--- src/rtl/cmd_stream_arbiter_pkg.sv ---
// Shared constants and state encoding for the command stream arbiter.
package cmd_stream_arbiter_pkg;

  localparam int CMD_DATA_W = 128;

  typedef enum logic [1:0] {
    ST_IDLE = 2'd0,
    ST_OWN0 = 2'd1,
    ST_OWN1 = 2'd2
  } arb_state_e;

endpackage

--- src/rtl/cmd_stream_arbiter_if.sv ---
// AXI-Stream command beat bundle; master drives payload, slave drives tready.
interface cmd_stream_arbiter_if
  import cmd_stream_arbiter_pkg::*;
#(
  parameter int DATA_W = CMD_DATA_W
);

  logic [DATA_W-1:0] tdata;
  logic              tvalid;
  logic              tlast;
  logic              tready;

  modport master (output tdata, output tvalid, output tlast, input tready);
  modport slave  (input tdata, input tvalid, input tlast, output tready);

endinterface

--- src/rtl/cmd_stream_arbiter_skid_buf.sv ---
// Two-entry skid buffer with a registered input ready. A beat accepted on one
// edge is presented at the output from the following cycle; with the output
// always ready the occupancy stays at one, giving full throughput.
module axis_skid_buf #(
  parameter int W = 129
) (
  input  logic         clk,
  input  logic         rst_n,
  input  logic [W-1:0] in_data,
  input  logic         in_valid,
  output logic         in_ready,
  output logic [W-1:0] out_data,
  output logic         out_valid,
  input  logic         out_ready
);

  logic [W-1:0] mem_q [2];
  logic [W-1:0] mem_d [2];
  logic         wr_ptr_q, wr_ptr_d;
  logic         rd_ptr_q, rd_ptr_d;
  logic [1:0]   count_q, count_d;
  logic         in_ready_q, in_ready_d;
  logic         push, pop;

  assign in_ready  = in_ready_q;
  assign out_valid = (count_q != 2'd0);
  assign out_data  = mem_q[rd_ptr_q];

  // Next-state for storage, pointers, occupancy and the registered ready.
  always_comb begin
    push       = in_valid & in_ready_q;
    pop        = out_valid & out_ready;
    mem_d      = mem_q;
    if (push) mem_d[wr_ptr_q] = in_data;
    wr_ptr_d   = wr_ptr_q ^ push;
    rd_ptr_d   = rd_ptr_q ^ pop;
    count_d    = count_q + 2'(push) - 2'(pop);
    in_ready_d = (count_d != 2'd2);
  end

  // Storage and control registers; ready stays low during reset.
  always_ff @(posedge clk or negedge rst_n) begin
    if (!rst_n) begin
      mem_q      <= '{default: '0};
      wr_ptr_q   <= 1'b0;
      rd_ptr_q   <= 1'b0;
      count_q    <= 2'd0;
      in_ready_q <= 1'b0;
    end else begin
      mem_q      <= mem_d;
      wr_ptr_q   <= wr_ptr_d;
      rd_ptr_q   <= rd_ptr_d;
      count_q    <= count_d;
      in_ready_q <= in_ready_d;
    end
  end

endmodule

--- src/rtl/cmd_stream_arbiter.sv ---
// Packet-atomic arbiter sharing the core command stream between the host (S0,
// fixed priority) and the maintenance generator (S1, bounded wait).
//
// state | meaning
// IDLE  | no owner; registered arbitration decision, no beats accepted
// OWN0  | host owns the stream until its tlast beat is accepted
// OWN1  | maintenance owns the stream until its tlast beat is accepted
module cmd_stream_arbiter
  import cmd_stream_arbiter_pkg::*;
#(
  parameter int DATA_W   = CMD_DATA_W,
  parameter int MAX_WAIT = 255,
  parameter int WAIT_W   = 8,
  parameter int CNT_W    = 16
) (
  input  logic                axi_aclk,
  input  logic                axi_aresetn,
  input  logic                enable,
  cmd_stream_arbiter_if.slave  s0_axis_cmd,
  cmd_stream_arbiter_if.slave  s1_axis_cmd,
  cmd_stream_arbiter_if.master m_axis_cmd,
  output logic [1:0]          grant,
  output logic                busy,
  output logic                urgent,
  output logic [CNT_W-1:0]    pkt_cnt0,
  output logic [CNT_W-1:0]    pkt_cnt1
);

  localparam logic [WAIT_W-1:0] WAIT_MAX = WAIT_W'(MAX_WAIT);

  arb_state_e        state_q, state_d;
  logic [WAIT_W-1:0] wait1_q, wait1_d;
  logic [CNT_W-1:0]  pkt_cnt0_q, pkt_cnt0_d;
  logic [CNT_W-1:0]  pkt_cnt1_q, pkt_cnt1_d;

  logic              s0_ready, s1_ready;
  logic              s0_last_hs, s1_last_hs;
  logic [DATA_W:0]   skid_in_data;
  logic              skid_in_valid, skid_in_ready;
  logic [DATA_W:0]   skid_out_data;
  logic              skid_out_valid;

  axis_skid_buf #(.W(DATA_W + 1)) u_skid (
    .clk       (axi_aclk),
    .rst_n     (axi_aresetn),
    .in_data   (skid_in_data),
    .in_valid  (skid_in_valid),
    .in_ready  (skid_in_ready),
    .out_data  (skid_out_data),
    .out_valid (skid_out_valid),
    .out_ready (m_axis_cmd.tready)
  );

  assign s0_axis_cmd.tready = s0_ready;
  assign s1_axis_cmd.tready = s1_ready;
  assign m_axis_cmd.tdata   = skid_out_data[DATA_W-1:0];
  assign m_axis_cmd.tlast   = skid_out_data[DATA_W];
  assign m_axis_cmd.tvalid  = skid_out_valid;

  assign grant    = {state_q == ST_OWN1, state_q == ST_OWN0};
  assign busy     = (state_q != ST_IDLE) | skid_out_valid;
  assign urgent   = (wait1_q == WAIT_MAX);
  assign pkt_cnt0 = pkt_cnt0_q;
  assign pkt_cnt1 = pkt_cnt1_q;

  // Arbitration, tready steering to the owner only, and packet-end detection.
  always_comb begin
    state_d       = state_q;
    s0_ready      = 1'b0;
    s1_ready      = 1'b0;
    s0_last_hs    = 1'b0;
    s1_last_hs    = 1'b0;
    skid_in_valid = 1'b0;
    skid_in_data  = {s0_axis_cmd.tlast, s0_axis_cmd.tdata};
    unique case (state_q)
      ST_IDLE: begin
        if (enable) begin
          if (s0_axis_cmd.tvalid && s1_axis_cmd.tvalid)
            state_d = (wait1_q >= WAIT_MAX) ? ST_OWN1 : ST_OWN0;
          else if (s0_axis_cmd.tvalid)
            state_d = ST_OWN0;
          else if (s1_axis_cmd.tvalid)
            state_d = ST_OWN1;
        end
      end
      ST_OWN0: begin
        s0_ready      = skid_in_ready;
        skid_in_valid = s0_axis_cmd.tvalid;
        if (s0_axis_cmd.tvalid && skid_in_ready && s0_axis_cmd.tlast) begin
          s0_last_hs = 1'b1;
          state_d    = ST_IDLE;
        end
      end
      ST_OWN1: begin
        s1_ready      = skid_in_ready;
        skid_in_valid = s1_axis_cmd.tvalid;
        skid_in_data  = {s1_axis_cmd.tlast, s1_axis_cmd.tdata};
        if (s1_axis_cmd.tvalid && skid_in_ready && s1_axis_cmd.tlast) begin
          s1_last_hs = 1'b1;
          state_d    = ST_IDLE;
        end
      end
      default: state_d = ST_IDLE;
    endcase
  end

  // S1 starvation counter (cleared on grant, saturating) and packet counters.
  always_comb begin
    wait1_d = wait1_q;
    if (state_d == ST_OWN1 && state_q != ST_OWN1)
      wait1_d = '0;
    else if (s1_axis_cmd.tvalid && state_q != ST_OWN1 && wait1_q != WAIT_MAX)
      wait1_d = wait1_q + 1'b1;
    pkt_cnt0_d = pkt_cnt0_q + CNT_W'(s0_last_hs);
    pkt_cnt1_d = pkt_cnt1_q + CNT_W'(s1_last_hs);
  end

  // State, wait counter and packet counter registers.
  always_ff @(posedge axi_aclk or negedge axi_aresetn) begin
    if (!axi_aresetn) begin
      state_q    <= ST_IDLE;
      wait1_q    <= '0;
      pkt_cnt0_q <= '0;
      pkt_cnt1_q <= '0;
    end else begin
      state_q    <= state_d;
      wait1_q    <= wait1_d;
      pkt_cnt0_q <= pkt_cnt0_d;
      pkt_cnt1_q <= pkt_cnt1_d;
    end
  end

endmodule

--- src/flat_wrapper.sv ---
// flat-port wrapper written by rule: the top's interface ports become plain ports
module cmd_stream_arbiter_flat import cmd_stream_arbiter_pkg::*;
#(
  parameter int DATA_W   = CMD_DATA_W,
  parameter int MAX_WAIT = 255,
  parameter int WAIT_W   = 8,
  parameter int CNT_W    = 16
)
  (axi_aclk, axi_aresetn, enable, grant, busy, urgent, pkt_cnt0, pkt_cnt1, s0_axis_cmd_tdata, s0_axis_cmd_tvalid, s0_axis_cmd_tlast, s0_axis_cmd_tready, s1_axis_cmd_tdata, s1_axis_cmd_tvalid, s1_axis_cmd_tlast, s1_axis_cmd_tready, m_axis_cmd_tdata, m_axis_cmd_tvalid, m_axis_cmd_tlast, m_axis_cmd_tready);
  cmd_stream_arbiter_if #(.DATA_W(DATA_W)) s0_axis_cmd_i ();
  cmd_stream_arbiter_if #(.DATA_W(DATA_W)) s1_axis_cmd_i ();
  cmd_stream_arbiter_if #(.DATA_W(DATA_W)) m_axis_cmd_i ();
  input  logic axi_aclk;
  input  logic axi_aresetn;
  input  logic enable;
  output logic [1:0] grant;
  output logic busy;
  output logic urgent;
  output logic [CNT_W-1:0] pkt_cnt0;
  output logic [CNT_W-1:0] pkt_cnt1;
  input wire logic [$bits(s0_axis_cmd_i.tdata)-1:0] s0_axis_cmd_tdata;
  input wire logic [$bits(s0_axis_cmd_i.tvalid)-1:0] s0_axis_cmd_tvalid;
  input wire logic [$bits(s0_axis_cmd_i.tlast)-1:0] s0_axis_cmd_tlast;
  output wire logic [$bits(s0_axis_cmd_i.tready)-1:0] s0_axis_cmd_tready;
  input wire logic [$bits(s1_axis_cmd_i.tdata)-1:0] s1_axis_cmd_tdata;
  input wire logic [$bits(s1_axis_cmd_i.tvalid)-1:0] s1_axis_cmd_tvalid;
  input wire logic [$bits(s1_axis_cmd_i.tlast)-1:0] s1_axis_cmd_tlast;
  output wire logic [$bits(s1_axis_cmd_i.tready)-1:0] s1_axis_cmd_tready;
  output wire logic [$bits(m_axis_cmd_i.tdata)-1:0] m_axis_cmd_tdata;
  output wire logic [$bits(m_axis_cmd_i.tvalid)-1:0] m_axis_cmd_tvalid;
  output wire logic [$bits(m_axis_cmd_i.tlast)-1:0] m_axis_cmd_tlast;
  input wire logic [$bits(m_axis_cmd_i.tready)-1:0] m_axis_cmd_tready;
  assign s0_axis_cmd_i.tdata = s0_axis_cmd_tdata;
  assign s0_axis_cmd_i.tvalid = s0_axis_cmd_tvalid;
  assign s0_axis_cmd_i.tlast = s0_axis_cmd_tlast;
  assign s0_axis_cmd_tready = s0_axis_cmd_i.tready;
  assign s1_axis_cmd_i.tdata = s1_axis_cmd_tdata;
  assign s1_axis_cmd_i.tvalid = s1_axis_cmd_tvalid;
  assign s1_axis_cmd_i.tlast = s1_axis_cmd_tlast;
  assign s1_axis_cmd_tready = s1_axis_cmd_i.tready;
  assign m_axis_cmd_tdata = m_axis_cmd_i.tdata;
  assign m_axis_cmd_tvalid = m_axis_cmd_i.tvalid;
  assign m_axis_cmd_tlast = m_axis_cmd_i.tlast;
  assign m_axis_cmd_i.tready = m_axis_cmd_tready;
  cmd_stream_arbiter #(.DATA_W(DATA_W), .MAX_WAIT(MAX_WAIT), .WAIT_W(WAIT_W), .CNT_W(CNT_W)) u_core (.axi_aclk(axi_aclk), .axi_aresetn(axi_aresetn), .enable(enable), .s0_axis_cmd(s0_axis_cmd_i), .s1_axis_cmd(s1_axis_cmd_i), .m_axis_cmd(m_axis_cmd_i), .grant(grant), .busy(busy), .urgent(urgent), .pkt_cnt0(pkt_cnt0), .pkt_cnt1(pkt_cnt1));
endmodule
--- config.mk ---
export PLATFORM = asap7
export DESIGN_NAME = cmd_stream_arbiter_flat
export DESIGN_NICKNAME = d
export VERILOG_FILES = /design/src/rtl/cmd_stream_arbiter_pkg.sv /design/src/rtl/cmd_stream_arbiter_if.sv /design/src/rtl/cmd_stream_arbiter_skid_buf.sv /design/src/rtl/cmd_stream_arbiter.sv /design/src/flat_wrapper.sv
export SDC_FILE = /design/constraint.sdc
export NUM_CORES = 1
export LEC_CHECK = 0
export BUFFER_PORTS_ARGS = -buffer_cell BUFx2_ASAP7_75t_R
export CORE_ASPECT_RATIO = 1.4
export CORE_MARGIN = 1
export CORE_UTILIZATION = 51
export CORNER = TC
export CTS_CLUSTER_SIZE = 40
export DETAILED_ROUTE_END_ITERATION = 8
export GPL_ROUTABILITY_DRIVEN = 0
export MAX_ROUTING_LAYER = M5
export PLACE_DENSITY = 0.75
export SYNTH_ARGS = -nofsm -noshare
export SYNTH_HDL_FRONTEND = slang
export SYNTH_SLANG_ARGS = --single-unit
--- constraint.sdc ---
# times in ps, capacitances in fF
create_clock -name axi_aclk -period 825 [get_ports axi_aclk]
set_clock_uncertainty 15 [all_clocks]
set_input_delay 206.25 -clock axi_aclk [delete_from_list [all_inputs] [get_ports axi_aclk]]
set_output_delay 206.25 -clock axi_aclk [all_outputs]
set_load 0.5 [all_outputs]
--- asap7_excerpts/config.mk ---
# Some lines of asap7/config.mk
# A value set with ?= is a default, which the design's own settings replace.
export DONT_USE_CELLS          = *x1p*_ASAP7* *xp*_ASAP7*
export DONT_USE_CELLS          += SDF* ICG*
export MIN_ROUTING_LAYER       ?= M2
export MIN_CLK_ROUTING_LAYER   ?= M4
export MAX_ROUTING_LAYER       ?= M7
--- asap7_excerpts/tech.lef ---
# Some lines of asap7/lef/asap7_tech_1x_201209.lef
LAYER M1
  TYPE ROUTING ;
  DIRECTION VERTICAL ;
  PITCH 0.036 ;
  WIDTH 0.018 ;
END M1
LAYER M2
  TYPE ROUTING ;
  DIRECTION HORIZONTAL ;
  WIDTH 0.018 ;
  PITCH 0.045 0.036 ;
END M2
LAYER M3
  TYPE ROUTING ;
  DIRECTION VERTICAL ;
  PITCH 0.036 ;
  WIDTH 0.018 ;
END M3
LAYER M4
  TYPE ROUTING ;
  DIRECTION HORIZONTAL ;
  PITCH 0.048 ;
  WIDTH 0.024 ;
END M4
LAYER M5
  TYPE ROUTING ;
  DIRECTION VERTICAL ;
  PITCH 0.048 ;
  WIDTH 0.024 ;
END M5
LAYER M6
  TYPE ROUTING ;
  DIRECTION HORIZONTAL ;
  PITCH 0.064 ;
  WIDTH 0.032 ;
END M6
LAYER M7
  TYPE ROUTING ;
  DIRECTION VERTICAL ;
  PITCH 0.064 ;
  WIDTH 0.032 ;
  TYPE ROUTING ;
  DIRECTION VERTICAL ;
END M7
# Some lines of asap7/lef/asap7sc7p5t_28_R_1x_220121a.lef
SITE asap7sc7p5t
  CLASS CORE ;
  SIZE 0.054 BY 0.270 ;
END asap7sc7p5t
--- asap7_excerpts/setRC.tcl ---
# Some lines of asap7/setRC.tcl
# Resistance in kohm and capacitance in fF, per um of wire. Final timing uses extracted values instead.
set_layer_rc -layer M2 -resistance 4.62311E-02 -capacitance 1.84542E-01
set_layer_rc -layer M3 -resistance 3.63251E-02 -capacitance 1.53955E-01
set_layer_rc -layer M4 -resistance 2.03083E-02 -capacitance 1.89434E-01
set_layer_rc -layer M5 -resistance 1.93005E-02 -capacitance 1.71593E-01
set_layer_rc -layer M6 -resistance 1.18619E-02 -capacitance 1.76146E-01
set_layer_rc -layer M7 -resistance 1.25311E-02 -capacitance 1.47030E-01
set_wire_rc -signal -resistance 3.23151E-02 -capacitance 1.73323E-01
set_wire_rc -clock -resistance 5.13971E-02 -capacitance 1.44549E-01
--- asap7_excerpts/cells.lib ---
/* An excerpt, not the whole library; the values are those that the flow read. It holds, for a
   selection of cell families, the type with the most total area after synthesis of the first run.
   Some cells of the worst setup path after synthesis of the first run are included. Delay tables
   are given for some arcs of that path. Units and nominal conditions, the same in each file, are
   given once. Other cells, attributes and tables are omitted. */
/* asap7/lib/NLDM/asap7sc7p5t_AO_RVT_TT_nldm_211120.lib.gz */
library (asap7sc7p5t_AO_RVT_TT_nldm_211120) {
  delay_model : table_lookup;
  capacitive_load_unit (1,ff);
  leakage_power_unit : "1pW";
  time_unit : "1ps";
  voltage_unit : "1V";
  input_threshold_pct_fall : 50;
  input_threshold_pct_rise : 50;
  nom_temperature : 25;
  nom_voltage : 0.7;
  output_threshold_pct_fall : 50;
  output_threshold_pct_rise : 50;
  slew_lower_threshold_pct_fall : 10;
  slew_lower_threshold_pct_rise : 10;
  slew_upper_threshold_pct_fall : 90;
  slew_upper_threshold_pct_rise : 90;
  operating_conditions (PVT_0P7V_25C) {
    process : 1;
    temperature : 25;
    voltage : 0.7;
  }
  cell (AOI21x1_ASAP7_75t_R) {
    area : 0.11664;
    leakage_power () {
      value : 126.959;
    }
    pin (Y) {
      direction : output;
      function : "(!A1 * !B) + (!A2 * !B)";
      max_capacitance : 23.04;
    }
    pin (A1) {
      direction : input;
      capacitance : 1.11252;
    }
    pin (A2) {
      direction : input;
      capacitance : 0.963289;
    }
    pin (B) {
      direction : input;
      capacitance : 1.13437;
    }
  }
}
/* asap7/lib/NLDM/asap7sc7p5t_INVBUF_RVT_TT_nldm_220122.lib.gz */
library (asap7sc7p5t_INVBUF_RVT_TT_nldm_211120) {
  lu_table_template (delay_template_7x7_x1) {
    variable_1 : input_net_transition;
    variable_2 : total_output_net_capacitance;
  }
  cell (BUFx6f_ASAP7_75t_R) {
    area : 0.1458;
    pin (Y) {
      direction : output;
      function : "A";
      max_capacitance : 184.32;
      timing () {
        related_pin : "A";
        timing_sense : positive_unate;
        timing_type : combinational;
        cell_fall (delay_template_7x7_x1) {
          index_1 ("5, 10, 20, 40, 80, 160, 320");
          index_2 ("2.88, 5.76, 11.52, 23.04, 46.08, 92.16, 184.32");
          values ( \
            "15.8558, 18.1043, 21.8641, 28.5753, 41.4033, 66.7055, 117.228", \
            "17.6858, 19.9362, 23.7036, 30.4251, 43.2495, 68.5685, 119.083", \
            "21.2604, 23.4789, 27.2467, 33.9522, 46.7578, 72.028, 122.543", \
            "27.2737, 29.6023, 33.501, 40.2615, 53.0502, 78.4474, 128.971", \
            "35.5785, 38.1133, 42.1747, 49.1103, 61.9839, 87.2891, 137.748", \
            "46.8189, 49.6562, 54.0969, 61.3466, 74.2953, 99.6163, 150.213", \
            "62.2754, 65.5446, 70.569, 78.3292, 91.6669, 116.761, 167" \
          );
        }
      }
    }
    pin (A) {
      direction : input;
      capacitance : 1.20287;
    }
  }
}
/* asap7/lib/NLDM/asap7sc7p5t_OA_RVT_TT_nldm_211120.lib.gz */
library (asap7sc7p5t_OA_RVT_TT_nldm_211120) {
  cell (OA21x2_ASAP7_75t_R) {
    area : 0.10206;
    leakage_power () {
      value : 177.822;
    }
    pin (Y) {
      direction : output;
      function : "(A1 * B) + (A2 * B)";
      max_capacitance : 92.16;
    }
    pin (A1) {
      direction : input;
      capacitance : 0.554684;
    }
    pin (A2) {
      direction : input;
      capacitance : 0.584891;
    }
    pin (B) {
      direction : input;
      capacitance : 0.572654;
    }
  }
}
/* asap7/lib/NLDM/asap7sc7p5t_SEQ_RVT_TT_nldm_220123.lib */
library (asap7sc7p5t_SEQ_RVT_TT_nldm_220123) {
  cell (DFFASRHQNx1_ASAP7_75t_R) {
    area : 0.37908;
    leakage_power () {
      value : 288.555;
    }
    pin (QN) {
      direction : output;
      function : "IQN";
      max_capacitance : 46.08;
    }
    pin (CLK) {
      direction : input;
      capacitance : 0.462899;
    }
    pin (D) {
      direction : input;
      capacitance : 0.561679;
    }
    pin (RESETN) {
      direction : input;
      capacitance : 0.73979;
    }
    pin (SETN) {
      direction : input;
      capacitance : 1.07945;
    }
    ff (IQN,IQNN) {
      clear : "!SETN";
      clocked_on : "CLK";
      next_state : "!D";
      preset : "!RESETN";
    }
  }
}
/* asap7/lib/NLDM/asap7sc7p5t_SIMPLE_RVT_TT_nldm_211120.lib.gz */
library (asap7sc7p5t_SIMPLE_RVT_TT_nldm_211120) {
  lu_table_template (delay_template_7x7_x1) {
    variable_1 : input_net_transition;
    variable_2 : total_output_net_capacitance;
  }
  cell (AND2x2_ASAP7_75t_R) {
    area : 0.08748;
    leakage_power () {
      value : 149.786;
    }
    pin (Y) {
      direction : output;
      function : "(A * B)";
      max_capacitance : 92.16;
    }
    pin (A) {
      direction : input;
      capacitance : 0.483326;
    }
    pin (B) {
      direction : input;
      capacitance : 0.526322;
    }
  }
  cell (OR5x1_ASAP7_75t_R) {
    area : 0.11664;
    pin (Y) {
      direction : output;
      function : "(A) + (B) + (C) + (D) + (E)";
      max_capacitance : 46.08;
      timing () {
        related_pin : "D";
        timing_sense : positive_unate;
        timing_type : combinational;
        cell_fall (delay_template_7x7_x1) {
          index_1 ("5, 10, 20, 40, 80, 160, 320");
          index_2 ("0.72, 1.44, 2.88, 5.76, 11.52, 23.04, 46.08");
          values ( \
            "44.6908, 49.2115, 56.4954, 68.3549, 88.8618, 127.063, 201.907", \
            "45.8259, 50.3696, 57.6235, 69.4994, 90.048, 128.197, 203.048", \
            "47.8468, 52.3726, 59.6515, 71.5095, 92.0576, 130.219, 205.047", \
            "51.3961, 55.9351, 63.1926, 75.0521, 95.6129, 133.757, 208.621", \
            "56.8545, 61.5112, 68.937, 80.9289, 101.544, 139.736, 214.59", \
            "64.6444, 69.4907, 77.1637, 89.4684, 110.467, 149.096, 224.027", \
            "76.0607, 81.3462, 89.5397, 102.439, 123.923, 162.694, 238.036" \
          );
        }
      }
    }
    pin (A) {
      direction : input;
      capacitance : 0.516661;
    }
    pin (B) {
      direction : input;
      capacitance : 0.469667;
    }
    pin (C) {
      direction : input;
      capacitance : 0.468006;
    }
    pin (D) {
      direction : input;
      capacitance : 0.468636;
    }
    pin (E) {
      direction : input;
      capacitance : 0.505944;
    }
  }
}
* After elaboration in Yosys (flattened, before gate mapping)
Index checks and enable logic that the tools add are counted.
Widths: inputs -> output; s select.
** Operators by class
- Bitwise operators :: 7
- Add/sub/neg operators :: 5
- Order comparisons :: 4
- Equality and inequality tests :: 7
- Reductions and logical operators :: 13
- Muxes and demuxes :: 24
** Operators by type and width (count)
- $mux 129 :: 5
- $bwmux 258 :: 1
- $demux 129 s1 :: 1
- $add 16x1->16 :: 2
- $mux 8 :: 2
- $mux 2 :: 7
- $logic_and 1x1->1 :: 9
- $add 8x1->8 const B :: 1
- $eq 8x8->1 const B :: 1
- $ge 8x8->1 const B :: 1
- $ne 8x8->1 const B :: 1
- $mux 1 :: 6
- $pmux 2 s3 :: 1
- $reduce_bool 2->1 :: 3
- $eq 2x2->1 const B :: 2
- $ge 2x2->1 const B :: 2
- $ne 2x2->1 const B :: 2
- $not 1->2 :: 2
- $add 2x1->2 :: 1
- $and 1x1->1 :: 2
- $eq 2x1->1 const B :: 1
- $logic_not 2->1 :: 1
- $lt 2x1->1 const B :: 1
- $pmux 1 s2 :: 1
- other kinds (3) :: 4
** Storage, ports and cells
- Bits in registers :: 305
- Bits of input ports :: 264
- Output and inout bits :: 168
- Logic and storage cells :: 70

* Logic depth before layout (Yosys ltp)
Gate-level depths: netlist of the first run.
- Depth after elaboration :: 8
- Mapped depth :: 8

* Modules after synthesis
From an unflattened synthesis of the first run, not the netlist that was laid out.
** Unflattened totals
- Cells, all modules :: 1788
- Area total of the unflattened synthesis :: 247.321 um^2
** By module, submodules not included
- axis_skid_buf :: area an instance 189.817 um^2, cells each 1281, times used 1
- cmd_stream_arbiter :: area an instance 57.504 um^2, cells each 507, times used 1

* Worst setup path after synthesis of the first run
OpenSTA, ideal clock, no wires.
- Path kind :: input-to-reg
- Start :: input port s1_axis_cmd_tvalid
- End :: register u_core.pkt_cnt1_q[13] (netlist: u_core.pkt_cnt1[13])
- Slack :: 365.4 ps
- Stages on the path :: 7
- Required time :: 785.7 ps
- Arrival time :: 420.4 ps
- Path through :: NAND2x1 > OR5x1 > BUFx6f > OR5x1 > BUFx6f > OR5x1 > XNOR2x1
** On the way
- Cells in the longest elaborated chain, start to end :: 5
** Ends and longest elaborated chain
- start, declared :: RTL line flat_wrapper.sv:26 : input wire logic [$bits(s1_axis_cmd_i.tvalid)-1:0] s1_axis_cmd_tvalid;
- $logic_and 1x1->1 (2 in series) :: RTL line cmd_stream_arbiter.sv:98 : if (s1_axis_cmd.tvalid && skid_in_ready && s1_axis_cmd.tlast) begin
- $mux 1 :: RTL line cmd_stream_arbiter.sv:98
- $mux 1 :: RTL line cmd_stream_arbiter.sv:75 : unique case (state_q)
- $add 16x1->16 :: RTL line cmd_stream_arbiter.sv:115 : pkt_cnt1_d = pkt_cnt1_q + CNT_W'(s1_last_hs);
- via u_core.pkt_cnt1_d[13] :: RTL line cmd_stream_arbiter.sv:34 : logic [CNT_W-1:0] pkt_cnt1_q, pkt_cnt1_d;
- end signal, assigned :: RTL line cmd_stream_arbiter.sv:129 : pkt_cnt1_q <= pkt_cnt1_d;
- end, declared :: RTL line cmd_stream_arbiter.sv:34
The timed path passes the listed nets, and every way through them passes these cells.
A chain may end at the register's enable or synchronous reset.

* Final worst setup path of the first run
- Start :: register u_core.u_skid.rd_ptr_q
- End :: output port m_axis_cmd_tdata[67]
** On the way
- Cells in the longest elaborated chain, start to end :: 4
** Ends and longest elaborated chain
- start, declared :: RTL line cmd_stream_arbiter_skid_buf.sv:20 : logic rd_ptr_q, rd_ptr_d;
- start signal, assigned :: RTL line cmd_stream_arbiter_skid_buf.sv:52 : rd_ptr_q <= rd_ptr_d;
- $not 1->2 (implied by the code) :: RTL line cmd_stream_arbiter_skid_buf.sv:27 : assign out_data = mem_q[rd_ptr_q];
- $mux 129 (implied by the code) (3 in series) :: RTL line cmd_stream_arbiter_skid_buf.sv:27
- end, declared :: RTL line flat_wrapper.sv:29 : output wire logic [$bits(m_axis_cmd_i.tdata)-1:0] m_axis_cmd_tdata;
No other way between the ends. The select of a mux whose other input is x is not followed.

* Use of the excerpt's cells after synthesis of the first run
** Cells by type
- DFFASRHQNx1 :: count 305, area of all instances 115.619 um^2
- AOI21x1 :: count 387, area of all instances 45.140 um^2
- AND2x2 :: count 277, area of all instances 24.232 um^2
- OA21x2 :: count 132, area of all instances 13.472 um^2
- OR5x1 :: count 7, area of all instances 0.816 um^2
- BUFx6f :: count 3, area of all instances 0.437 um^2
- types not in the excerpt (24) :: count 677, area of all instances 53.144 um^2
- all cells :: count 1788, area of all instances 252.861 um^2

* Cell delays on the worst setup path before layout of the first run
OpenSTA, ideal clock, no wires.
** Start of the path
- Path kind :: input-to-reg
- Input arrival :: 206.2 ps
** Arcs
- NAND2x1 :: arc A to Y, transitions rise to fall, slew at the input 0.0 ps, load 0.51 fF, arc delay 5.5 ps, output arrival 211.8 ps
- OR5x1 :: arc E to Y, transitions fall to fall, slew at the input 6.1 ps, load 1.20 fF, arc delay 48.7 ps, output arrival 260.5 ps
- BUFx6f :: arc A to Y, transitions fall to fall, slew at the input 19.8 ps, load 5.48 fF, arc delay 23.2 ps, output arrival 283.7 ps
- OR5x1 :: arc D to Y, transitions fall to fall, slew at the input 11.1 ps, load 1.20 fF, arc delay 49.1 ps, output arrival 332.8 ps
- BUFx6f :: arc A to Y, transitions fall to fall, slew at the input 19.9 ps, load 5.18 fF, arc delay 23.0 ps, output arrival 355.8 ps
- OR5x1 :: arc D to Y, transitions fall to fall, slew at the input 10.7 ps, load 1.52 fF, arc delay 50.9 ps, output arrival 406.7 ps
- XNOR2x1 :: arc B to Y, transitions fall to rise, slew at the input 22.3 ps, load 0.56 fF, arc delay 13.7 ps, output arrival 420.4 ps
** End of the path
- Arrival time :: 420.4 ps
- Required time :: 785.7 ps
- Slack :: 365.4 ps

==> results of run 1 <==
stage by stage:
step                setup WS (ps)  std cells
CTS                           211       2631
finish                        209       2632
detailed placement            228       2603
global placement              232       2603
floorplan                     365       2092
global route                  194       2632
state kept, by name (all words and copies together) (netlist names):
signal and cells:
u_core.u_skid.count_q 2, u_core.u_skid.wr_ptr_q 1, u_core.pkt_cnt1 16, u_core.u_skid.rd_ptr_q 1, u_core.wait1_q 8, u_core.u_skid.mem_q 258, u_core.u_skid.in_ready 1, u_core.pkt_cnt0 16
u_core.state_q 2
cell usage after synthesis, drive strengths merged, types with 2 or more instances:
master / count / area (um2)
AOI21: 387 / 45.1
DFFASRHQN: 305 / 116
AND2: 277 / 24.2
INV: 172 / 7.57
AND3: 140 / 12.2
BUF: 135 / 10.2
NAND2: 135 / 11.8
OA21: 132 / 13.5
XNOR2: 29 / 4.69
OR3: 16 / 1.40
OR4: 15 / 1.53
OAI21: 9 / 1.05
NOR2: 8 / 0.700
OR5: 7 / 0.816
AO21: 5 / 0.437
OR2: 5 / 0.467
AND4: 3 / 0.306
XOR2: 2 / 0.321
power by group through the flow:
stage,registers [mW],clock network (mW),logic (mW)
after floorplan,0.836,0,1.03
after global placement,0.859,0,1.26
after detailed placement,0.865,0,1.28
after CTS,0.854,0.307,1.28
after global routing,0.865,0.319,1.34
final,0.853,0.304,1.27
cell type report:
| class | instances | area share (%) |
|---|---|---|
| Clock buffer | 26 | 2.08 |
| Clock inverter | 2 | 0.0626 |
| Inverter | 172 | 2.50 |
| Multi-Input combinational cell | 1175 | 39.5 |
| Sequential cell | 305 | 38.2 |
| Tap cell | 194 | 1.87 |
| Tie cell | 305 | 4.41 |
| Timing Repair Buffer | 453 | 11.5 |
worst reg2reg max path: cells and delay by family (launching register included):
kind	cells	stage delay, ps
compound gates	2	113
simple gates	2	146
buf+inv	2	161
flops	1	92
cells by family (layout without fill, tap and decap cells):
family	after synthesis	after routing
AOI/OAI and AO/OA	537	537
xor gates and xnor gates	31	31
buffers and inverters	307	653
DFF	305	305
other	1	305
and+or+nand+nor	607	607
routing by layer:
layer / share of wire (%) / up-vias / routed length (um)
M5: 4.0 / 0 / 224
M2: 35 / 9960 / 1960
M3: 50 / 1130 / 2800
M7: 0 / - / 0
M6: 0 / 0 / 0
M1: - / 6792 / -
M4: 11 / 195 / 635
path summary, 6_finish.rpt:
| check | endpoint | start | slack [ps] |
|---|---|---|---|
| worst min-delay path | u_core.pkt_cnt1[15] | u_core.pkt_cnt1[15] | 50 |
| worst max-delay path | m_axis_cmd_tdata[67] | u_core.u_skid.rd_ptr_q | 209 |
| worst min register to register | u_core.pkt_cnt1[15] | u_core.pkt_cnt1[15] | 50 |
| worst max register to register | u_core.u_skid.mem_q[68] | u_core.state_q[1] | 272 |
| max in group asynchronous | u_core.u_skid.mem_q[151] | axi_aresetn | 460 |
| min in group asynchronous | u_core.u_skid.mem_q[25] | axi_aresetn | 100 |
==> flow_metrics.py, run 1 <==
metrics = {
    "timing": {
        "slew_viol_final": 0,
        "hold_slack_ps": 49.8,
        "fmax_ghz": 1.62,
        "fin_tns_setup_ps": 0,
        "maxSlewHeadroom_pct": 8.77,
        "post-route-period-util_pct": 74.7,
        "worst_slew_pin_slew_ps": 292,
        "setup_viol": 0,
        "hold_viol": 0,
        "period_needed_ps": 616,
        "rsz0062_at_grt": "false",
    },
    "global_routing": {
        "grtUsagem4_pct": 3.35,
        "grt_use_m2_pct": 25.7,
        "gr-usage-m3_pct": 23.6,
        "busiest_layer": "M2",
        "grt_first_pass_wirelength_um": 8750,
        "grt_max_degree": 142,
        "grt_remaining_overflow": 0,
        "grt_usage_pct": 14.8,
        "grt_pass1_vias": 17100,
    },
    "critical_path": {
        "r2r_cells": 6,
        "cp-start-kind": "register",
        "critical_path_required_ps": 604,
        "worstPathArrival_ps": 395,
        "path_class": "register to output pin",
        "critical-path-top-delay-family": "flip-flops",
        "crit_buf_inv": 2,
        "path_cells": "BUFx6f -> NAND2x1 -> OA21x2 -> BUFx2",
        "crit_cells": 4,
        "crit_fanout": 56,
        "cpMaxStageDelayCell": "DFFASRHQNx1",
        "critPathCaptureType": "output pin",
        "worst_path_largest_cell_delay_ps": 145,
    },
    "clock_tree": {
        "cts_buffer_depth": 3,
        "cts_sinks": 305,
        "ctsHoldBuffers": 0,
        "cts_setup_buffers": 0,
        "cts-buffers-inserted": 16,
        "cts_tree": "done",
        "htree_levels": 1,
        "root_buffer": "BUFx8",
        "clk_latency_ps": 87,
        "clk_pin_slew_ps": 20,
        "cts_resized": 0,
    },
    "logic_synthesis": {
        "synth_comb_area_leader": "compound AO/OA/AOI/OAI gates",
        "synth_warnings": 1,
        "synth-simple-area-share_pct": 21.2,
        "netlist_instances": 1788,
        "ys_seq_area_share_pct": 45.7,
        "yosys.area_share.adder_pct": 0,
        "syn-cell-area_um2": 253,
        "synthFlopType": "DFFASRHQNx1",
        "synth-compound-area-share_pct": 24.0,
        "ys_ff_latch": 305,
        "synth_cell_types": 30,
        "async_reset_ff_share_pct": 100,
        "avgSynthCellArea_um2": 0.141,
        "synthXorXnorAreaFrac_pct": 1.98,
    },
    "floorplanning": {
        "die_x_um": 20.8,
        "io-pin-count": 432,
        "start_util_pct": 51.4,
        "core_area_um2": 492,
        "rows": 97,
        "die_area_um2": 590,
        "die_h_um": 28.3,
    },
    "power": {
        "p_sw_mw": 0.926,
        "power_frac_comb_pct": 52.4,
        "p_sw_share_pct": 38.1,
        "p_leak_nw": 212,
        "internal_power_mw": 1.50,
        "power_frac_seq_pct": 35.1,
        "powerDensity_mw_per_mm2": 8030,
        "power_mw": 2.43,
        "ir_worst_vdd_uv": 2970,
        "p_clk_share_pct": 12.5,
    },
    "routing": {
        "via_count": 18100,
        "drc": 0,
        "wl_per_cell_um": 2.13,
        "dr.pass1.iters": 6,
        "vias_per_cell": 6.87,
        "routed_wl_um": 5620,
        "drt-initial-drc-count": 369,
        "route.antenna.remaining_nets": 0,
    },
    "worst_hold_path": {
        "min_path_cells": 2,
        "min_path_type": "register to register",
    },
    "layout": {
        "insertedDiodeCount": 0,
        "multiInputGateArea_um2": 119,
        "nNetsFinal": 2692,
        "final_common_cell": "BUFx2",
        "fill_cells": 2672,
        "syn_to_final_growth_pct": 19.7,
        "layout_common_cells": "433 x BUFx2, 387 x AOI21x1, 305 x DFFASRHQNx1, 305 x TIEHIx1, 277 x AND2x2",
        "fin_util_pct": 61.5,
        "drive_gt1_share_pct": 38.0,
        "design_area_um2": 303,
        "regArea_um2": 116,
    },
    "placement": {
        "port_buffers": 431,
        "placed_area_um2": 296,
        "dp_hpwl_um": 3960,
    },
    "run_status": {
        "status": "complete, no violations",
    },
    "run": {
        "drv_cap": 0,
    },
}
Power figures use the tool's default switching activity.
==> run 2, diff against run 1 <==
- PLACE_DENSITY: 0.75 -> 0.78
- clock period: 825 -> 550 ps (I/O delays scaled with it)
==> flow_metrics.py, run 2 (synthesis gave the netlist of run 1 again) <==
metrics = {
    "critical_path": {
        "r2r_cells": 6,
        "cpMaxStageDelayCell": "DFFASRHQNx1",
        "rrSetupSlack_ps": 69,
        "worstPathArrival_ps": 368,
        "critical_path_required_ps": 398,
        "critPathCaptureType": "output pin",
        "cpMostUsedCell": "BUFx24",
        "worstReg2RegStart": "u_core.state_q[1]",
        "rr_endpoint": "u_core.u_skid.mem_q[181]",
        "cp-endpoint": "m_axis_cmd_tdata[81]",
        "crit_fanout": 70,
        "path_class": "register to output pin",
        "startpoint": "u_core.u_skid.rd_ptr_q",
        "worst_path_largest_cell_delay_ps": 74,
        "path_cells": "BUFx24 -> BUFx24 -> NAND2x2 -> OA21x2 -> BUFx2",
        "cp-start-kind": "register",
    },
    "routing": {
        "drc": 0,
        "m3_wirelength_um": 2830,
        "route.antenna.remaining_nets": 0,
        "dr.pass1.iters": 4,
        "routed_wl_um": 5670,
        "vias_per_cell": 6.88,
        "via_count": 18200,
        "detail_route.wirelength.m2_um": 1920,
        "drt-initial-drc-count": 233,
        "wl_per_cell_um": 2.15,
        "m4_length_um": 672,
    },
    "power": {
        "internal_power_mw": 2.28,
        "p_leak_nw": 216,
        "powerDensity_mw_per_mm2": 12100,
        "p_clk_share_pct": 12.2,
        "power_frac_comb_pct": 53.2,
        "p_sw_mw": 1.39,
        "power_frac_seq_pct": 34.6,
        "ir_worst_vdd_uv": 4170,
        "p_sw_share_pct": 37.9,
        "power_mw": 3.67,
    },
    "timing": {
        "period_needed_ps": 521,
        "fin_tns_setup_ps": 0,
        "rsz0062_at_grt": "false",
        "fmax_ghz": 1.92,
        "post-route-period-util_pct": 94.7,
        "worst_slew_pin_slew_ps": 345,
        "hold_viol": 0,
        "hold_slack_ps": 38.6,
        "slew_viol_final": 26,
        "maxSlewHeadroom_pct": -7.68,
        "setup_viol": 0,
    },
    "clock_tree": {
        "cts-buffers-inserted": 16,
        "htree_levels": 1,
        "cts_sinks": 305,
        "clk_pin_slew_ps": 17,
        "clk_latency_ps": 86,
        "cts_buffer_depth": 3,
        "cts_setup_buffers": 0,
        "cts_tree": "done",
        "root_buffer": "BUFx8",
    },
    "global_routing": {
        "grt_first_pass_wirelength_um": 8840,
        "grt_remaining_overflow": 0,
        "grt_usage_pct": 14.9,
        "grt_pass1_vias": 17500,
        "grt_max_degree": 168,
    },
    "floorplanning": {
        "rows": 97,
        "io-pin-count": 432,
        "die_h_um": 28.3,
        "die_x_um": 20.8,
        "die_area_um2": 590,
        "core_area_um2": 492,
        "start_util_pct": 51.4,
    },
    "placement": {
        "numPlacedInstances": 2612,
        "dp_hpwl_um": 4140,
        "port_buffers": 431,
    },
    "layout": {
        "nNetsFinal": 2702,
        "layout_common_cells": "434 x BUFx2, 387 x AOI21x1, 305 x DFFASRHQNx1, 305 x TIEHIx1, 277 x AND2x2",
        "largest_reg_flops": 258,
        "syn_to_final_growth_pct": 20.4,
        "layout.cells.non_filler": 2641,
        "regMostFlops": "u_core.u_skid.mem_q",
        "drive_gt1_share_pct": 38.3,
        "final_common_cell": "BUFx2",
        "insertedDiodeCount": 0,
    },
    "run_status": {
        "status": "complete, but fails checks",
        "violations": "slew limit",
    },
    "worst_hold_path": {
        "min_path_type": "primary input to asynchronous set/reset pin",
    },
    "run": {
        "drv_cap": 0,
    },
}
[run 2: worst max-delay path: cells and delay by family (launching register included)]
kind                   cells  cell delay (ps)
DFF                        1               74
buffers and inverters      3               99
and+or+nand+nor            1               32
AOI/OAI and AO/OA          1               27
[run 2: area by class of cell]
cell class              count  area (um2)
well taps                 194        5.66
tie cells                 305        13.3
inverters                 172        7.57
clock inverters             1      0.0729
fillers                  2590         188
repair buffers            463        36.3
flip-flops and latches    305         116
multi-input cells        1175         120
clock buffers              26        6.24
[run 2: worst min path at each step]
| stage | from | to | slack [ps] | cells after the start |
|---|---|---|---|---|
| floorplan | u_core.pkt_cnt1[15] | u_core.pkt_cnt1[15] | 50 | 2 |
| global placement | u_core.pkt_cnt1[15] | u_core.pkt_cnt1[15] | 51 | 2 |
| detailed placement | u_core.pkt_cnt1[15] | u_core.pkt_cnt1[15] | 53 | 2 |
| CTS | axi_aresetn | u_core.u_skid.mem_q[101] | 37 | 1 |
| global route | axi_aresetn | u_core.u_skid.mem_q[101] | 36 | 1 |
| finish | axi_aresetn | u_core.u_skid.mem_q[101] | 39 | 1 |
[run 2: through the flow]
step	util, %	setup WS, ps	cell area, um2
after global routing	61.9	16.4	304
after global placement	60.4	101	297
after floorplan	-	159	266
after detailed placement	60.4	94.6	297
final	61.9	29.0	304
after CTS	61.7	53.5	303
[run 2: repair_timing]
action	in CTS	in global routing
hold buffers	0	0
setup endpoints to repair	0	42
hold endpoints to repair	0	0
gates resized for setup	0	3
[run 2: layer usage]
metal  global-route usage [%]  share of wire (%)  vias up
M7                          -                  0        -
M6                          -                  0        0
M5                       2.79                4.4        0
M4                       3.62                 12      226
M3                       24.3                 50     1150
M2                       25.1                 34     9984
M1                          -                  -     6811
[run 2: power groups by stage]
stage	clock [mW]	combinational [mW]	sequential [mW]
after floorplan	0	1.54	1.25
after global placement	0	1.91	1.28
after detailed placement	0	1.93	1.29
after CTS	0.452	1.94	1.27
after global routing	0.471	2.06	1.29
final	0.448	1.95	1.27
==> run 3, diff against run 2 <==
- PLACE_DENSITY: 0.78 -> 0.75
- clock period: 550 -> 654 ps (I/O delays scaled with it)
==> flow_metrics.py, run 3 (synthesis gave the netlist of run 1 again) <==
metrics = {
    "timing": {
        "setup_viol": 0,
        "post-route-period-util_pct": 92.6,
        "hold_viol": 0,
        "rsz0062_at_grt": "false",
        "fmax_ghz": 1.65,
        "maxSlewHeadroom_pct": -22.5,
        "slew_viol_final": 86,
        "period_needed_ps": 606,
        "fin_tns_setup_ps": 0,
        "worst_slew_pin_slew_ps": 392,
    },
    "clock_tree": {
        "cts_buffer_depth": 3,
        "cts_resized": 0,
        "clk_pin_slew_ps": 19,
        "clk_latency_ps": 89,
        "htree_levels": 1,
        "cts_setup_buffers": 0,
        "cts_tree": "done",
        "root_buffer": "BUFx8",
        "cts_sinks": 305,
        "cts-buffers-inserted": 17,
        "ctsHoldBuffers": 0,
    },
    "routing": {
        "detail_route.wirelength.m2_um": 1950,
        "via_count": 18100,
        "m4_length_um": 620,
        "m3_wirelength_um": 2800,
        "drc": 0,
        "wl_per_cell_um": 2.11,
        "vias_per_cell": 6.85,
        "route.antenna.remaining_nets": 0,
        "dr.pass1.iters": 4,
        "drt-initial-drc-count": 346,
        "routed_wl_um": 5580,
    },
    "critical_path": {
        "crit_cells": 4,
        "rrSetupSlack_ps": 179,
        "cpMaxStageDelayCell": "DFFASRHQNx1",
        "crit_buf_inv": 2,
        "crit_fanout": 110,
        "critical_path_required_ps": 476,
        "path_cells": "BUFx6f -> NAND2x1 -> OA21x2 -> BUFx2",
        "cp-start-kind": "register",
        "rr_endpoint": "u_core.u_skid.mem_q[0]",
        "worstPathArrival_ps": 427,
        "startpoint": "u_core.u_skid.rd_ptr_q",
        "cp-endpoint": "m_axis_cmd_tdata[62]",
        "worstReg2RegStart": "u_core.state_q[0]",
        "path_class": "register to output pin",
        "critical-path-top-delay-family": "flip-flops",
        "r2r_cells": 6,
        "worst_path_largest_cell_delay_ps": 76,
        "critPathCaptureType": "output pin",
    },
    "run": {
        "drv_cap": 0,
    },
    "layout": {
        "largest_reg_flops": 258,
        "regMostFlops": "u_core.u_skid.mem_q",
        "final_common_cell": "BUFx2",
        "nNetsFinal": 2702,
        "layout_common_cells": "434 x BUFx2, 387 x AOI21x1, 305 x DFFASRHQNx1, 305 x TIEHIx1, 277 x AND2x2",
        "layout.cells.non_filler": 2642,
        "syn_to_final_growth_pct": 20.0,
        "insertedDiodeCount": 0,
        "drive_gt1_share_pct": 38.2,
    },
    "global_routing": {
        "grt_first_pass_wirelength_um": 8810,
        "grt_remaining_overflow": 0,
        "grt_pass1_vias": 17200,
        "grt_max_degree": 133,
        "grt_usage_pct": 14.8,
    },
    "placement": {
        "port_buffers": 431,
        "numPlacedInstances": 2613,
        "dp_hpwl_um": 4040,
    },
    "floorplanning": {
        "die_x_um": 20.8,
        "core_area_um2": 492,
        "start_util_pct": 51.4,
        "io-pin-count": 432,
        "rows": 97,
        "die_area_um2": 590,
        "die_h_um": 28.3,
    },
    "run_status": {
        "violations": "slew limit",
        "status": "complete, but fails checks",
    },
    "worst_hold_path": {
        "holdCritStartpoint": "u_core.pkt_cnt1[15]",
        "min_path_type": "register to register",
    },
    "power": {
        "ir_worst_vdd_uv": 4030,
        "powerDensity_mw_per_mm2": 10100,
        "p_leak_nw": 214,
    },
}
==> run 3: cell count changes in the layout (fill, tap and decap cells not counted), moves of 2 or more <==
| cell | delta |
|---|---|
| BUFx6f | +7 |
| NAND2x2 | -3 |
| BUFx24 | -2 |
| BUFx10 | -5 |
| BUFx3 | -2 |
| NAND2x1 | +3 |
==> run 3: stage by stage <==
stage | instance area (um2) | util, % | hold WS (ps) | power [mW] | setup WS [ps]
after floorplan | 266 | - | 49.6 | 2.35 | 237
after global placement | 297 | 60.3 | 50.8 | 2.68 | 146
after detailed placement | 297 | 60.3 | 51.6 | 2.71 | 142
after CTS | 304 | 61.7 | 51.3 | 3.09 | 121
after global routing | 304 | 61.7 | 53.4 | 3.20 | 70.6
final | 304 | 61.7 | 50.3 | 3.07 | 48.2
==> run 3: layer usage <==
metal | vias to the layer above | GRT usage, % | share of wire (%)
M2 | 9982 | 26.3 | 35
M6 | 0 | - | 0
M3 | 1092 | 23.8 | 50
M7 | - | - | 0
M4 | 199 | 3.03 | 11
M5 | 0 | 2.48 | 3.8
M1 | 6812 | - | -
==> run 3: worst min path at each step <==
stage                                endpoint  slack, ps  cells past startpoint
final                     u_core.pkt_cnt1[15]         50                      2
after floorplan           u_core.pkt_cnt1[15]         50                      2
after global placement    u_core.pkt_cnt1[15]         51                      2
after global routing      u_core.pkt_cnt1[15]         53                      2
after CTS                 u_core.pkt_cnt1[15]         51                      2
after detailed placement  u_core.pkt_cnt1[15]         52                      2
==> run 3: worst min-delay path: stages (launching register included) <==
cell,delay [ps]
DFFASRHQNx1,54
INVx1,16
XNOR2x1,10
==> run 3: where the power goes <==
part           switching (mW)  internal [mW]
Clock                   0.190          0.194
Combinational           0.825          0.798
Sequential              0.156          0.912
==> run 3: layout make-up <==
cell class | count | area, um2
clock buffers | 25 | 6.01
clock inverters | 4 | 0.525
fillers | 2626 | 189
inverters | 172 | 7.57
multi-input cells | 1175 | 119
flip-flops and latches | 305 | 116
well taps | 194 | 5.66
tie cells | 305 | 13.3
repair buffers | 462 | 35.3
